File: config.mk
export PLATFORM = ihp-sg13g2
export DESIGN_NAME = fetch_stage
export DESIGN_NICKNAME = d
export VERILOG_FILES = /design/src/rtl/lc3b_types.sv /design/src/rtl/fetch_decode.sv /design/src/rtl/fetch_stage.sv
export SDC_FILE = /design/constraint.sdc
export NUM_CORES = 1
export LEC_CHECK = 0
export BUFFER_PORTS_ARGS = -buffer_cell sg13g2_buf_4
export CAP_MARGIN = 20
export CORE_MARGIN = 25
export CORE_UTILIZATION = 51
export DETAILED_ROUTE_END_ITERATION = 12
export HOLD_SLACK_MARGIN = 0.06
export PLACE_DENSITY = 0.74
export SLEW_MARGIN = 25
export SYNTH_ARGS = -nofsm -noshare
export SYNTH_HDL_FRONTEND = slang
export SYNTH_SLANG_ARGS = --single-unit
File: constraint.sdc
create_clock -name clk -period 1.2 [get_ports clk]
set_input_delay 0.18 -clock clk [delete_from_list [all_inputs] [get_ports clk]]
set_output_delay 0.18 -clock clk [all_outputs]
set_load 0.005 [all_outputs]
File: src/rtl/lc3b_types.sv
// Shared LC-3b datapath types used by the fetch stage and later pipeline stages.
package lc3b_types;

  typedef logic [15:0] lc3b_word;
  typedef logic [2:0]  lc3b_reg;

  // Control fields beyond the register/instruction fields are filled in by decode.
  typedef struct packed {
    lc3b_word inst;
    lc3b_word pc;
    lc3b_reg  dr_sr;
    lc3b_reg  sr1;
    lc3b_reg  sr2;
    logic     sr2_mux_sel;
    logic     load_regfile;
    logic     mem_read;
    logic     mem_write;
    logic     branch;
    logic     valid;
  } lc3b_ipacket;

  localparam lc3b_ipacket IPACKET_BUBBLE = '0;

  function automatic lc3b_word pc_inc(input lc3b_word pc);
    return pc + 16'd2;
  endfunction

  function automatic lc3b_word word_align(input lc3b_word addr);
    return {addr[15:1], 1'b0};
  endfunction

endpackage

File: src/rtl/fetch_decode.sv
// Combinational extraction of instruction fields from a fetched word into an IF/ID packet.
module fetch_decode
  import lc3b_types::*;
(
  input  lc3b_word    word,
  input  lc3b_word    fetch_pc,
  output lc3b_ipacket packet
);

  always_comb begin
    packet             = IPACKET_BUBBLE;
    packet.inst        = word;
    packet.pc          = pc_inc(fetch_pc);
    packet.dr_sr       = word[11:9];
    packet.sr1         = word[8:6];
    packet.sr2         = word[2:0];
    packet.sr2_mux_sel = word[5];
    packet.valid       = 1'b1;
  end

endmodule

File: src/rtl/fetch_stage.sv
// LC-3b instruction fetch: one outstanding imem read, one-entry skid buffer, branch squash.
//   state    | meaning
//   S_FETCH  | request at pc outstanding; response decoded into out or skid
//   S_HOLD   | skid buffer full, no request, waiting for stall to drop
//   S_SQUASH | redirected while a read was in flight; next response is dropped
module fetch_stage
  import lc3b_types::*;
#(
  parameter lc3b_word RESET_PC = 16'h0000
) (
  input  logic        clk,
  input  logic        reset,
  input  logic        stall,
  input  logic        br_taken,
  input  lc3b_word    br_target,
  input  logic        imem_resp,
  input  lc3b_word    imem_rdata,
  output logic        imem_read,
  output lc3b_word    imem_address,
  output lc3b_ipacket ipacket_out
);

  typedef enum logic [1:0] {
    S_FETCH  = 2'd0,
    S_HOLD   = 2'd1,
    S_SQUASH = 2'd2
  } state_e;

  state_e      state, state_n;
  lc3b_word    pc, pc_n;
  lc3b_word    req_addr, req_addr_n;
  lc3b_ipacket out_pkt, out_pkt_n;
  lc3b_ipacket skid_pkt, skid_pkt_n;
  lc3b_ipacket dec_pkt;

  fetch_decode u_decode (
    .word     (imem_rdata),
    .fetch_pc (pc),
    .packet   (dec_pkt)
  );

  // The squashed read keeps its original address until memory answers it.
  always_comb begin
    imem_read    = !reset && (state != S_HOLD);
    imem_address = (state == S_SQUASH) ? req_addr : pc;
  end

  always_comb begin
    state_n    = state;
    pc_n       = pc;
    req_addr_n = req_addr;
    out_pkt_n  = out_pkt;
    skid_pkt_n = skid_pkt;

    if (br_taken) begin
      out_pkt_n  = IPACKET_BUBBLE;
      skid_pkt_n = IPACKET_BUBBLE;
      pc_n       = word_align(br_target);
      case (state)
        S_FETCH: begin
          if (!imem_resp) begin
            state_n    = S_SQUASH;
            req_addr_n = pc;
          end
        end
        S_HOLD:   state_n = S_FETCH;
        S_SQUASH: if (imem_resp) state_n = S_FETCH;
        default:  state_n = S_FETCH;
      endcase
    end else begin
      case (state)
        S_FETCH: begin
          if (imem_resp) begin
            pc_n = pc_inc(pc);
            if (stall) begin
              skid_pkt_n = dec_pkt;
              state_n    = S_HOLD;
            end else begin
              out_pkt_n = dec_pkt;
            end
          end else if (!stall) begin
            out_pkt_n = IPACKET_BUBBLE;
          end
        end
        S_HOLD: begin
          if (!stall) begin
            out_pkt_n  = skid_pkt;
            skid_pkt_n = IPACKET_BUBBLE;
            state_n    = S_FETCH;
          end
        end
        S_SQUASH: begin
          if (imem_resp) state_n = S_FETCH;
          if (!stall) out_pkt_n = IPACKET_BUBBLE;
        end
        default: state_n = S_FETCH;
      endcase
    end
  end

  always_ff @(posedge clk) begin
    if (reset) begin
      state    <= S_FETCH;
      pc       <= RESET_PC;
      req_addr <= RESET_PC;
      out_pkt  <= IPACKET_BUBBLE;
      skid_pkt <= IPACKET_BUBBLE;
    end else begin
      state    <= state_n;
      pc       <= pc_n;
      req_addr <= req_addr_n;
      out_pkt  <= out_pkt_n;
      skid_pkt <= skid_pkt_n;
    end
  end

  assign ipacket_out = out_pkt;

endmodule
==> results of run 1 <==
cells in the final DEF (no fill, tap or decap), types with 3 or more instances in the layout:
| master | count |
|---|---|
| sg13g2_xor2_1 | 5 |
| sg13g2_buf_16 | 18 |
| sg13g2_dlygate4sd3_1 | 15 |
| sg13g2_nor4_1 | 11 |
| sg13g2_nor3_2 | 7 |
| sg13g2_nand3_1 | 30 |
| sg13g2_xnor2_1 | 13 |
| sg13g2_and2_1 | 24 |
| sg13g2_dfrbpq_1 | 108 |
| sg13g2_nor4_2 | 8 |
| sg13g2_buf_8 | 9 |
| sg13g2_nor2_1 | 40 |
| sg13g2_nand4_1 | 5 |
| sg13g2_tiehi | 111 |
| sg13g2_a22oi_1 | 15 |
| sg13g2_a221oi_1 | 14 |
| sg13g2_buf_4 | 105 |
| sg13g2_and4_1 | 7 |
| sg13g2_or2_1 | 5 |
| sg13g2_mux2_1 | 24 |
| sg13g2_nor3_1 | 17 |
| sg13g2_nand2_1 | 102 |
| sg13g2_o21ai_1 | 45 |
| sg13g2_nand3b_1 | 3 |
| sg13g2_nor2_2 | 4 |
| sg13g2_buf_1 | 73 |
| sg13g2_dfrbpq_2 | 3 |
| sg13g2_buf_2 | 30 |
| sg13g2_inv_1 | 20 |
| sg13g2_nor2b_1 | 3 |
| sg13g2_a21oi_1 | 84 |
| sg13g2_nand2b_1 | 4 |
stage by stage:
stage | utilization, % | area [µm²]
floorplan | - | 11920
global placement | 63.66 | 13430
detailed placement | 63.66 | 13430
CTS | 69.22 | 14600
global route | 70.21 | 14810
finish | 70.21 | 14810
critical path: stages, from the launching register on:
cell,delay (ps)
sg13g2_dfrbpq_2,190
sg13g2_buf_8,80
sg13g2_nand2b_2,110
sg13g2_buf_8,90
sg13g2_buf_16,80
sg13g2_mux2_1,150
sg13g2_buf_8,80
kinds of logic after synthesis:
logic type,synth area share (%)
buffers and inverters,8.258
other,0.1306
multiplexers,3.917
flip-flops,48.91
AO/OA/AOI/OAI,14.21
XOR/XNOR,2.350
AND/OR/NAND/NOR,22.23
area by class of cell:
type                       count  share of cell area [%]
sequential                   111                   36.75
multi-input combinational    483                   32.68
timing repair buffer         233                   19.24
tie                          112                   5.487
clock buffer                  17                   5.059
inverter                      20                  0.7472
clock inverter                 1                 0.03675
layer usage:
| metal | vias up | share of wire [%] |
|---|---|---|
| Metal2 | 2590 | 52 |
| Metal3 | 157 | 45 |
| Metal1 | 2923 | - |
| Metal4 | 5 | 3.6 |
| Metal5 | - | 0.12 |
sequential cells by signal, summed over array words and instances, names as in the netlist:
name         count
state            2
skid_pkt        32
req_addr        15
ipacket_out     47
pc              15
power by group through the flow:
stage               registers [W]  logic [W]  clock network, W
global placement          0.00523   0.000702                 0
global route              0.00520   0.000903           0.00323
detailed placement        0.00524   0.000717                 0
CTS                       0.00519   0.000783           0.00309
floorplan                 0.00520   0.000478                 0
finish                    0.00519   0.000823           0.00303
repair_timing:
item / in CTS / in global routing
setup endpoints to repair: 22 / 91
pin swaps: 3 / 2
cloned: 0 / 0
setup buffers: 11 / 6
endpoints found under the hold margin: 10 / 4
hold buffers: 11 / 4
gates resized for setup: 26 / 24
worst max path at each step:
stage | startpoint | to | slack [ps] | cells after the start
after floorplan | pc[4] | ipacket_out[29] | 150 | 6
after global placement | state[1] | imem_address[12] | 40 | 5
after detailed placement | state[0] | ipacket_out[44] | -3 | 6
after CTS | state[0] | imem_address[3] | -90 | 6
after global routing | state[0] | imem_address[12] | -130 | 6
final | state[0] | imem_address[12] | -70 | 6
==> tab_implementation.tex, run 1 <==
\begin{tabular}{lr}
\hline
Metric & Value \\
\hline
\multicolumn{2}{l}{\textbf{Setup path}} \\
\quad Worst reg2reg path depth & 8 \\
\quad Kind of end point of the critical path & output port \\
\quad WP data arrival & 1090 ps \\
\quad Worst R2R Start & state[0] \\
\quad Largest fanout on the critical path & 8 \\
\quad R2R setup slack & -30 ps \\
\quad Crit path required time & 1020 ps \\
\quad Endpoint of the worst-slack reg-to-reg timing path & ipacket\_out[30] \\
\quad Type of the worst setup path & reg2out \\
\quad Element type at the critical path start & flip-flop \\
\multicolumn{2}{l}{\textbf{Place}} \\
\quad Port buffer count & 98 \\
\quad Number of placed cells counting well taps & 929 \\
\quad Post-Place Setup Slack & -2.919 ps \\
\quad Detailed placer's ending HPWL & 19.04 mm \\
\quad Gp weighted congestion & 0.5255 \\
\multicolumn{2}{l}{\textbf{Detailed routing}} \\
\quad Detailed Route WL & 24.45 mm \\
\quad Number of search-and-repair iterations in the first detailed-routing pass & 5 \\
\quad Total Metal3 wirelength after detailed routing & 10.92 mm \\
\quad Per-cell via count in the routed design & 5.809 \\
\quad Metal4 Wirelength & 875 µm \\
\quad Count of antenna-violating nets left after detailed routing & 0 \\
\quad Final routed DRC violation total & 0 \\
\quad Mean routed wirelength per cell & 25.03 µm \\
\quad DRC marker count from the first detailed-route iteration & 374 \\
\quad Via count & 5675 \\
\quad Metal2 Wirelength & 12.63 mm \\
\multicolumn{2}{l}{\textbf{Synthesis}} \\
\quad Number of warning messages in the yosys log & 1 \\
\quad Leading cell types by total area after synthesis & sg13g2\_dfrbpq\_1 49\%, sg13g2\_a21oi\_1 7.0\%, sg13g2\_nand2\_1 6.8\% \\
\quad Number of different library cells in the post-synthesis netlist & 34 \\
\quad Area share of the leading cell type in the synthesized netlist & 48.91\% \\
\quad Cell area after synthesis & 11120 µm² \\
\quad Total of flip-flops plus latches after synthesis & 111 \\
\quad Most used standard cell by instance count after synthesis & sg13g2\_dfrbpq\_1 \\
\quad Ranking of synthesized cells by instance count & 111 x sg13g2\_dfrbpq\_1, 104 x sg13g2\_nand2\_1, 86 x sg13g2\_a21oi\_1 \\
\quad Most frequently used flop master after synthesis & sg13g2\_dfrbpq\_1 \\
\quad Part of the Yosys area used for sequential elements & 48.91\% \\
\quad Post-synthesis area per instance & 16.18 µm² \\
\quad Instance count of the mapped netlist & 687 \\
\quad Leading area contributor after synthesis & sg13g2\_dfrbpq\_1 \\
\multicolumn{2}{l}{\textbf{Timing}} \\
\quad Clock period minus worst slack & 1268 ps \\
\quad Max Fclk & 788.7 MHz \\
\quad Worst clock skew & 9.818 ps \\
\quad Setup violators final & 20 \\
\quad Pins over their slew limit & 0 \\
\quad RSZ-0062 raised after global routing & true \\
\quad Slew @ Worst Pin & 305.6 ps \\
\quad Fin worst setup slack & -67.92 ps \\
\quad Final Hold Viols & 0 \\
\quad Share of the clock period used by the worst path & 105.7\% \\
\quad TNS Setup & -913.0 ps \\
\quad Final worst hold slack & 82.50 ps \\
\quad Pins over their fanout limit & 1 \\
\quad Worst relative slew slack & 87.81\% \\
\multicolumn{2}{l}{\textbf{Global routing}} \\
\quad Overall track demand over capacity in global routing & 8.396\% \\
\quad Global Route Metal4 Usage & 0.1020\% \\
\quad Remaining global-route overflow & 0 \\
\quad Most utilized layer in the global route result & Metal2 \\
\quad Number of global-route vias before repair & 5723 \\
\quad Antenna violations before repair & 0 \\
\quad Metal3 usage in global routing & 13.24\% \\
\quad Maximum number of pins on one net before global-route repair & 17 \\
\quad First-pass GRT wire length & 37.98 mm \\
\quad Metal2 Usage GRT & 21.11\% \\
\multicolumn{2}{l}{\textbf{Clock network}} \\
\quad Cell at the root of the clock tree & sg13g2\_buf\_8 \\
\quad Clock transition time at the flip-flop clock pins of the worst setup and hold paths & 30 ps \\
\quad Worst-case clock buffer depth & 2 \\
\quad Max H-tree Level & 4 \\
\quad TritonCTS Buffers & 17 \\
\quad TritonCTS clock tree & done \\
\quad Clock Latency Late Sink & 300 ps \\
\quad Clk sinks & 111 \\
\multicolumn{2}{l}{\textbf{Pwr}} \\
\quad Cell-internal power & 0.007518 W \\
\quad Overall power consumption & 0.009041 W \\
\quad Share of power burned in combinational logic & 9.1\% \\
\quad Clk pwr share & 33.5\% \\
\quad Switching power & 0.001522 W \\
\quad Part of the total power dissipated in sequential elements & 57.4\% \\
\quad Leakage & 505.6 nW \\
\quad IR drop worst, VDD & 0.01722 V \\
\quad Ratio of total power to cell area & 610.3 nW/µm² \\
\quad Switching Fraction & 16.83\% \\
\multicolumn{2}{l}{\textbf{Layout}} \\
\quad Final std cells w/o fill & 977 \\
\quad Fraction of final layout cells with drive strength greater than 1 & 19.96\% \\
\quad Synthesis-to-layout area growth & 33.22\% \\
\quad Combined area of the multi-input logic cells & 4841 µm² \\
\quad Number of antenna cells inserted & 0 \\
\quad Nets@finish & 1015 \\
\quad Storage element area & 5443 µm² \\
\quad Fillers & 949 \\
\multicolumn{2}{l}{\textbf{Hold path}} \\
\quad Endpoint with the worst hold slack & skid\_pkt[35] \\
\quad Startpoint of the tightest hold check path & imem\_rdata[4] \\
\quad Cell depth of the worst min-delay path & 3 \\
\quad Worst hold path class & in2reg \\
\multicolumn{2}{l}{\textbf{Die}} \\
\quad Core region area & 21100 µm² \\
\quad Number of core rows & 38 \\
\quad Initial core utilization & 52.70\% \\
\quad Horizontal die dimension & 197.7 µm \\
\quad Die Span Y & 197.7 µm \\
\quad Area enclosed by the die boundary & 39070 µm² \\
\quad Number of top-level pins & 101 \\
\quad Tapcell count & 0 \\
\multicolumn{2}{l}{\textbf{Status}} \\
\quad Failing checks & max-fanout violations, negative setup slack \\
\quad Status & finished, violations left \\
\multicolumn{2}{l}{\textbf{Flow run}} \\
\quad Count of maximum capacitance violations & 0 \\
\hline
\end{tabular}
No activity file was read; power rests on OpenSTA's default activity.
==> run 2: changes to the inputs <==
--- a/config.mk
+++ b/config.mk
@@ -7,6 +7,7 @@
 export LEC_CHECK = 0
 export BUFFER_PORTS_ARGS = -buffer_cell sg13g2_buf_4
 export CAP_MARGIN = 20
+export CORE_ASPECT_RATIO = 2
 export CORE_MARGIN = 25
 export CORE_UTILIZATION = 51
 export DETAILED_ROUTE_END_ITERATION = 12
==> run 2 against run 1 <==
The flow still finishes with violations (max-fanout violations, negative setup slack); utilization increased by 1.8 points; flip-flop and latch count unchanged; hold slack about the same; critical path depth unchanged; total power increased by 0.97%; global-route usage increased by 0.65 points; setup slack got worse by 0.50 ps; final area increased by 2.9%; first-iteration DRC count increased by 29%; critical path type unchanged; critical endpoint is now imem_address[10].
==> tab_implementation.tex, run 2 (same netlist as run 1, synthesis figures left out) <==
\begin{tabular}{lr}
\hline
Metric & Value \\
\hline
\multicolumn{2}{l}{\textbf{Status}} \\
\quad Status & finished, violations left \\
\quad Failing checks & max-fanout violations, negative setup slack \\
\multicolumn{2}{l}{\textbf{Clock network}} \\
\quad Cell at the root of the clock tree & sg13g2\_buf\_8 \\
\quad Max H-tree Level & 4 (unchanged) \\
\quad Clock Latency Late Sink & 300 ps (about the same) \\
\quad Clock transition time at the flip-flop clock pins of the worst setup and hold paths & 30 ps (about the same) \\
\quad TritonCTS clock tree & done \\
\quad Worst-case clock buffer depth & 2 (unchanged) \\
\quad TritonCTS Buffers & 17 (unchanged) \\
\quad Clk sinks & 111 (unchanged) \\
\multicolumn{2}{l}{\textbf{Setup path}} \\
\quad Largest fanout on the critical path & 6 (-2) \\
\quad Type of the worst setup path & reg2out \\
\quad Crit path required time & 1020 ps (about the same) \\
\quad WP data arrival & 1090 ps (about the same) \\
\quad Kind of end point of the critical path & output port \\
\quad R2R setup slack & 10 ps (+40 ps) \\
\quad Element type at the critical path start & flip-flop \\
\multicolumn{2}{l}{\textbf{Global routing}} \\
\quad Overall track demand over capacity in global routing & 9.042\% (+0.65 points) \\
\quad Antenna violations before repair & 0 (unchanged) \\
\quad Number of global-route vias before repair & 5837 (+2.0\%) \\
\quad Maximum number of pins on one net before global-route repair & 17 (unchanged) \\
\quad First-pass GRT wire length & 40.33 mm (+6.2\%) \\
\quad Remaining global-route overflow & 0 (unchanged) \\
\multicolumn{2}{l}{\textbf{Flow run}} \\
\quad Count of maximum capacitance violations & 0 (unchanged) \\
\multicolumn{2}{l}{\textbf{Pwr}} \\
\quad Overall power consumption & 0.009129 W (+0.97\%) \\
\quad Ratio of total power to cell area & 598.7 nW/µm² (-1.9\%) \\
\quad Leakage & 483.4 nW (-4.4\%) \\
\quad IR drop worst, VDD & 0.01284 V (-25\%) \\
\multicolumn{2}{l}{\textbf{Die}} \\
\quad Horizontal die dimension & 154.4 µm (-22\%) \\
\quad Area enclosed by the die boundary & 39960 µm² (+2.3\%) \\
\quad Tapcell count & 0 (unchanged) \\
\quad Die Span Y & 258.8 µm (+31\%) \\
\quad Initial core utilization & 52.54\% (-0.16 points) \\
\quad Core region area & 21160 µm² (+0.31\%) \\
\quad Number of core rows & 54 (+42\%) \\
\quad Number of top-level pins & 101 (unchanged) \\
\multicolumn{2}{l}{\textbf{Timing}} \\
\quad RSZ-0062 raised after global routing & true \\
\quad Worst relative slew slack & 89.70\% (+1.9 points) \\
\quad Fin worst setup slack & -68.42 ps (-0.5027 ps) \\
\quad Clock period minus worst slack & 1268 ps (+0.5027 ps) \\
\quad Pins over their fanout limit & 1 (unchanged) \\
\quad Share of the clock period used by the worst path & 105.7\% (about the same) \\
\quad TNS Setup & -792.2 ps (+120.8 ps) \\
\quad Worst clock skew & 7.365 ps (-2.453 ps) \\
\quad Max Fclk & 788.4 MHz (about the same) \\
\quad Slew @ Worst Pin & 258.2 ps (-47.40 ps) \\
\quad Final Hold Viols & 0 (unchanged) \\
\quad Pins over their slew limit & 0 (unchanged) \\
\quad Setup violators final & 15 (-25\%) \\
\multicolumn{2}{l}{\textbf{Detailed routing}} \\
\quad Per-cell via count in the routed design & 6.090 (+4.8\%) \\
\quad Mean routed wirelength per cell & 26.61 µm (+6.3\%) \\
\quad Number of search-and-repair iterations in the first detailed-routing pass & 5 (unchanged) \\
\quad Via count & 6090 (+7.3\%) \\
\quad Detailed Route WL & 26.61 mm (+8.8\%) \\
\quad DRC marker count from the first detailed-route iteration & 483 (+29\%) \\
\quad Final routed DRC violation total & 0 (unchanged) \\
\quad Count of antenna-violating nets left after detailed routing & 0 (unchanged) \\
\multicolumn{2}{l}{\textbf{Layout}} \\
\quad Nets@finish & 1038 (+2.3\%) \\
\quad Final std cells w/o fill & 1000 (+2.4\%) \\
\quad Core occupancy in the finished layout & 72.04\% (+1.8 points) \\
\quad Synthesis-to-layout area growth & 37.12\% \\
\quad Flip-flop count of the largest register, all copies and words added & 47 (unchanged) \\
\quad Number of antenna cells inserted & 0 (unchanged) \\
\quad Fraction of final layout cells with drive strength greater than 1 & 23.70\% (+3.7 points) \\
\quad Leading cell type in the layout, fill and taps excluded & sg13g2\_buf\_4 \\
\quad Commonest non-fill, non-tap cells in the layout & 114 x sg13g2\_buf\_4, 111 x sg13g2\_tiehi, 106 x sg13g2\_dfrbpq\_1, 94 x sg13g2\_nand2\_1, 79 x sg13g2\_buf\_1 \\
\multicolumn{2}{l}{\textbf{Hold path}} \\
\quad Worst hold path class & in2reg \\
\multicolumn{2}{l}{\textbf{Place}} \\
\quad Number of placed cells counting well taps & 942 (+1.4\%) \\
\quad Gp weighted congestion & 0.5491 (+4.5\%) \\
\quad Post-Place Setup Slack & -28.89 ps (-25.97 ps) \\
\quad Detailed placer's ending HPWL & 20.84 mm (+9.5\%) \\
\quad Port buffer count & 98 (unchanged) \\
\hline
\end{tabular}
[run 2: cell count changes in the layout (fill, tap and decap cells not counted), moves of 6 or more]
cell            delta
sg13g2_buf_8      +11
sg13g2_nand2_2     +8
sg13g2_buf_4       +9
sg13g2_a21oi_1    -10
sg13g2_buf_1       +6
sg13g2_nand2_1     -8
sg13g2_a21oi_2    +10
[run 2: worst max-delay path, stage by stage, from the launching register on]
cell and delay (ps):
sg13g2_dfrbpq_2 190, sg13g2_buf_8 80, sg13g2_nand2b_2 100, sg13g2_buf_2 80, sg13g2_buf_8 90, sg13g2_mux2_1 170, sg13g2_buf_8 90
[run 2: final cells by class]
class	count	area, µm²
clock inverters	1	5.443
clock buffers	17	749.3
multi-input cells	483	4944
repair buffers	256	3177
inverters	20	110.7
tie cells	112	812.9
flip-flops and latches	111	5447
fillers	967	5917
[run 2: report_power, final]
group	internal (W)	switching, W	total [W]
Combinational	0.000422	0.000461	0.000883
Sequential	0.00513	0.0000594	0.00519
Clock	0.00200	0.00105	0.00305
[run 2: final timing paths]
check / depth (start not counted) / to / from
setup reg to reg: 7 / skid_pkt[32] / state[0]
setup / recovery: 6 / imem_address[10] / state[0]
hold / removal: 3 / pc[7] / br_target[7]
hold reg to reg: 1 / ipacket_out[3] / ipacket_out[3]
[run 2: per-layer routing]
metal   routed length [µm]  global-route usage [%]  vias to the layer above
Metal3               10090                   11.45                      320
Metal4                2398                  0.7836                        8
Metal5                  14                       0                        -
Metal1                   -                       -                     2975
Metal2               14110                   25.80                     2787
[run 2: repair_timing]
| action | in CTS | in global routing |
|---|---|---|
| hold endpoints to repair | 12 | 3 |
| pin swaps | 1 | 11 |
| setup buffers | 10 | 18 |
| endpoints found under the setup margin | 24 | 72 |
| cloned | 0 | 0 |
| resized for setup | 18 | 75 |
| hold buffers | 11 | 3 |
[run 2: per-stage QoR]
| stage | area (µm²) | hold WS, ps |
|---|---|---|
| finish | 15250 | 82.52 |
| global route | 15250 | 65.47 |
| CTS | 14710 | 60.74 |
| detailed placement | 13570 | 270.3 |
| global placement | 13570 | 267.2 |
| floorplan | 11920 | 262.5 |
==> run 3: changes to the inputs <==
--- a/config.mk
+++ b/config.mk
@@ -12,7 +12,7 @@
 export CORE_UTILIZATION = 51
 export DETAILED_ROUTE_END_ITERATION = 12
 export HOLD_SLACK_MARGIN = 0.06
-export PLACE_DENSITY = 0.74
+export PLACE_DENSITY = 0.82
 export SLEW_MARGIN = 25
 export SYNTH_ARGS = -nofsm -noshare
 export SYNTH_HDL_FRONTEND = slang
==> run 3 against run 2 <==
The run still ends with max-fanout violations, negative setup slack unresolved; wire length is 4.3% lower; critical path type unchanged; critical endpoint unchanged; die area did not move; maximum frequency fell by 1.7%; largest power group unchanged; largest cell class unchanged; non-clock buffer count fell by 7; count of clock-buffer cells in the layout is the same.
==> tab_implementation.tex, run 3 (same netlist as run 1, synthesis figures left out) <==
\begin{tabular}{lr}
\hline
Metric & Value \\
\hline
\multicolumn{2}{l}{\textbf{Die}} \\
\quad Horizontal die dimension & 154.4 µm (unchanged) \\
\quad Number of core rows & 54 (unchanged) \\
\quad Die Span Y & 258.8 µm (unchanged) \\
\quad Core region area & 21160 µm² (unchanged) \\
\quad Number of top-level pins & 101 (unchanged) \\
\quad Tapcell count & 0 (unchanged) \\
\quad Area enclosed by the die boundary & 39960 µm² (unchanged) \\
\quad Initial core utilization & 52.54\% (unchanged) \\
\multicolumn{2}{l}{\textbf{Flow run}} \\
\quad Count of maximum capacitance violations & 0 (unchanged) \\
\multicolumn{2}{l}{\textbf{Pwr}} \\
\quad Part of the total power dissipated in sequential elements & 57.1\% (+0.2 points) \\
\quad Leakage & 497.3 nW (+2.9\%) \\
\quad Switching power & 0.001545 W (-1.9\%) \\
\quad Clk pwr share & 33.5\% (about the same) \\
\quad IR drop worst, VDD & 0.005976 V (-53\%) \\
\quad Share of power burned in combinational logic & 9.4\% (-0.3 points) \\
\quad Overall power consumption & 0.009083 W (-0.50\%) \\
\quad Cell-internal power & 0.007538 W (-0.21\%) \\
\quad Switching Fraction & 17.01\% (-0.24 points) \\
\quad Ratio of total power to cell area & 606.6 nW/µm² (+1.3\%) \\
\multicolumn{2}{l}{\textbf{Timing}} \\
\quad Pins over their fanout limit & 1 (unchanged) \\
\quad Worst clock skew & 5.485 ps (-1.879 ps) \\
\quad Pins over their slew limit & 0 (unchanged) \\
\quad RSZ-0062 raised after global routing & true \\
\quad Setup violators final & 16 (+1) \\
\quad Clock period minus worst slack & 1291 ps (+22.36 ps) \\
\quad Slew @ Worst Pin & 231.7 ps (-26.52 ps) \\
\quad Max Fclk & 774.7 MHz (-1.7\%) \\
\quad Final Hold Viols & 0 (unchanged) \\
\quad Share of the clock period used by the worst path & 107.6\% (+1.9 points) \\
\quad Fin worst setup slack & -90.79 ps (-22.36 ps) \\
\quad Final worst hold slack & 81.82 ps (-0.6955 ps) \\
\quad Worst relative slew slack & 90.76\% (+1.1 points) \\
\multicolumn{2}{l}{\textbf{Layout}} \\
\quad Post-layout instance area & 14970 µm² (-1.8\%) \\
\quad Commonest non-fill, non-tap cells in the layout & 111 x sg13g2\_tiehi, 109 x sg13g2\_dfrbpq\_1, 104 x sg13g2\_nand2\_1, 100 x sg13g2\_buf\_4 \\
\quad Leading cell type in the layout, fill and taps excluded & sg13g2\_tiehi \\
\quad Synthesis-to-layout area growth & 34.68\% \\
\quad Number of antenna cells inserted & 0 (unchanged) \\
\quad Flip-flop count of the largest register, all copies and words added & 47 (unchanged) \\
\quad Nets@finish & 1031 (-0.67\%) \\
\quad Fraction of final layout cells with drive strength greater than 1 & 19.03\% (-4.7 points) \\
\multicolumn{2}{l}{\textbf{Global routing}} \\
\quad First-pass GRT wire length & 39.22 mm (-2.8\%) \\
\quad Number of global-route vias before repair & 5629 (-3.6\%) \\
\quad Maximum number of pins on one net before global-route repair & 17 (unchanged) \\
\quad Remaining global-route overflow & 0 (unchanged) \\
\quad Overall track demand over capacity in global routing & 8.819\% (-0.22 points) \\
\quad Antenna violations before repair & 0 (unchanged) \\
\multicolumn{2}{l}{\textbf{Detailed routing}} \\
\quad Via count & 5883 (-3.4\%) \\
\quad Final routed DRC violation total & 0 (unchanged) \\
\quad DRC marker count from the first detailed-route iteration & 436 (-9.7\%) \\
\quad Number of search-and-repair iterations in the first detailed-routing pass & 5 (unchanged) \\
\quad Mean routed wirelength per cell & 25.65 µm (-3.6\%) \\
\quad Detailed Route WL & 25.47 mm (-4.3\%) \\
\quad Per-cell via count in the routed design & 5.924 (-2.7\%) \\
\quad Count of antenna-violating nets left after detailed routing & 0 (unchanged) \\
\multicolumn{2}{l}{\textbf{Place}} \\
\quad Post-Place Setup Slack & 39.85 ps (+68.74 ps) \\
\quad Area after DPL & 13590 µm² (+0.12\%) \\
\quad Detailed placer's ending HPWL & 19.80 mm (-5.0\%) \\
\quad Port buffer count & 98 (unchanged) \\
\quad Gp weighted congestion & 0.5349 (-2.6\%) \\
\multicolumn{2}{l}{\textbf{Setup path}} \\
\quad Critical path buffer and inverter count & 4 (unchanged) \\
\quad Largest stage delay, worst path & 190 ps (about the same) \\
\quad WP data arrival & 1110 ps (+20 ps) \\
\quad Type of the worst setup path & reg2out \\
\quad Crit-path cells & buf\_8 -> nand2b\_1 -> buf\_8 -> buf\_16 -> mux2\_1 -> buf\_8 \\
\quad Largest fanout on the critical path & 6 (unchanged) \\
\quad Crit path required time & 1020 ps (about the same) \\
\quad Cell family contributing the most delay on the critical path & buffers and inverters \\
\quad Kind of end point of the critical path & output port \\
\quad Crit-path most repeated cell & sg13g2\_buf\_8 \\
\quad Element type at the critical path start & flip-flop \\
\quad Worst-path cell with the longest stage delay & sg13g2\_dfrbpq\_2 \\
\multicolumn{2}{l}{\textbf{Clock network}} \\
\quad Clock transition time at the flip-flop clock pins of the worst setup and hold paths & 30 ps (about the same) \\
\quad Worst-case clock buffer depth & 2 (unchanged) \\
\quad Clock Latency Late Sink & 300 ps (about the same) \\
\quad Max H-tree Level & 4 (unchanged) \\
\quad TritonCTS clock tree & done \\
\quad TritonCTS Buffers & 17 (unchanged) \\
\quad Clk sinks & 111 (unchanged) \\
\quad Cell at the root of the clock tree & sg13g2\_buf\_8 \\
\multicolumn{2}{l}{\textbf{Status}} \\
\quad Status & finished, violations left \\
\quad Failing checks & max-fanout violations, negative setup slack \\
\multicolumn{2}{l}{\textbf{Hold path}} \\
\quad Worst hold path class & in2reg \\
\hline
\end{tabular}
==> run 3: cell types whose count changed in the layout (fill, tap and decap cells not counted), moves of 4 or more <==
cell | previous run | this run
sg13g2_a21oi_2 | 12 | 2
sg13g2_nor3_1 | 18 | 22
sg13g2_buf_1 | 79 | 84
sg13g2_a21oi_1 | 74 | 84
sg13g2_nor3_2 | 6 | 2
sg13g2_nand2_2 | 10 | 0
sg13g2_buf_4 | 114 | 100
sg13g2_nand2_1 | 94 | 104
==> run 3: final cells by class <==
cell class                 count  area (µm²)
fill                         977        6189
timing repair buffer         249        3072
tie                          112       812.9
multi-input combinational    483        4783
sequential                   111        5441
inverter                      20       110.7
clock buffer                  17       749.3
clock inverter                 1       5.443
==> run 3: worst register-to-register path: stages, from the launching register on <==
cell and delay [ps]:
sg13g2_dfrbpq_2 190, sg13g2_buf_1 150, sg13g2_buf_8 130, sg13g2_buf_1 150, sg13g2_nor2_1 60, sg13g2_a221oi_1 180
sg13g2_a221oi_1 80, sg13g2_nor3_1 110
==> run 3: what timing repair did <==
item                       CTS  global route
setup endpoints to repair   17            93
setup buffers                6             9
cloned                       0             0
hold buffers                13             3
pin swaps                    1             6
hold endpoints to repair    13             3
resized for setup           19            24
==> run 3: per-layer routing <==
layer / track usage (%) / vias up / wire length [µm]
Metal2: 24.43 / 2646 / 14070
Metal3: 11.89 / 280 / 9643
Metal5: 0 / - / 0
Metal1: - / 2957 / -
Metal4: 0.5531 / 0 / 1758
==> run 3: final timing paths <==
check	endpoint	cells past startpoint	slack (ps)	startpoint
worst max-delay path	imem_address[10]	6	-90	state[0]
worst min-delay path	pc[3]	3	80	br_target[3]
worst max register to register	ipacket_out[27]	7	20	state[0]
worst min register to register	ipacket_out[15]	1	270	ipacket_out[15]
==> run 3: metrics by stage <==
step / std cells / utilization (%) / setup TNS [ps]
finish: 993 / 70.76 / -1255
global route: 993 / 70.76 / -2595
CTS: 981 / 69.68 / -919.9
detailed placement: 944 / 64.20 / 0
global placement: 944 / 64.20 / 0
floorplan: 797 / - / 0
==> run 3: power groups by stage <==
stage / clock network, W / registers, W / logic [W]
6_report: 0.00304 / 0.00518 / 0.000856
5_1_grt: 0.00323 / 0.00519 / 0.000937
4_1_cts: 0.00308 / 0.00518 / 0.000814
3_5_place_dp: 0 / 0.00523 / 0.000746
3_3_place_gp: 0 / 0.00523 / 0.000734
2_1_floorplan: 0 / 0.00520 / 0.000478
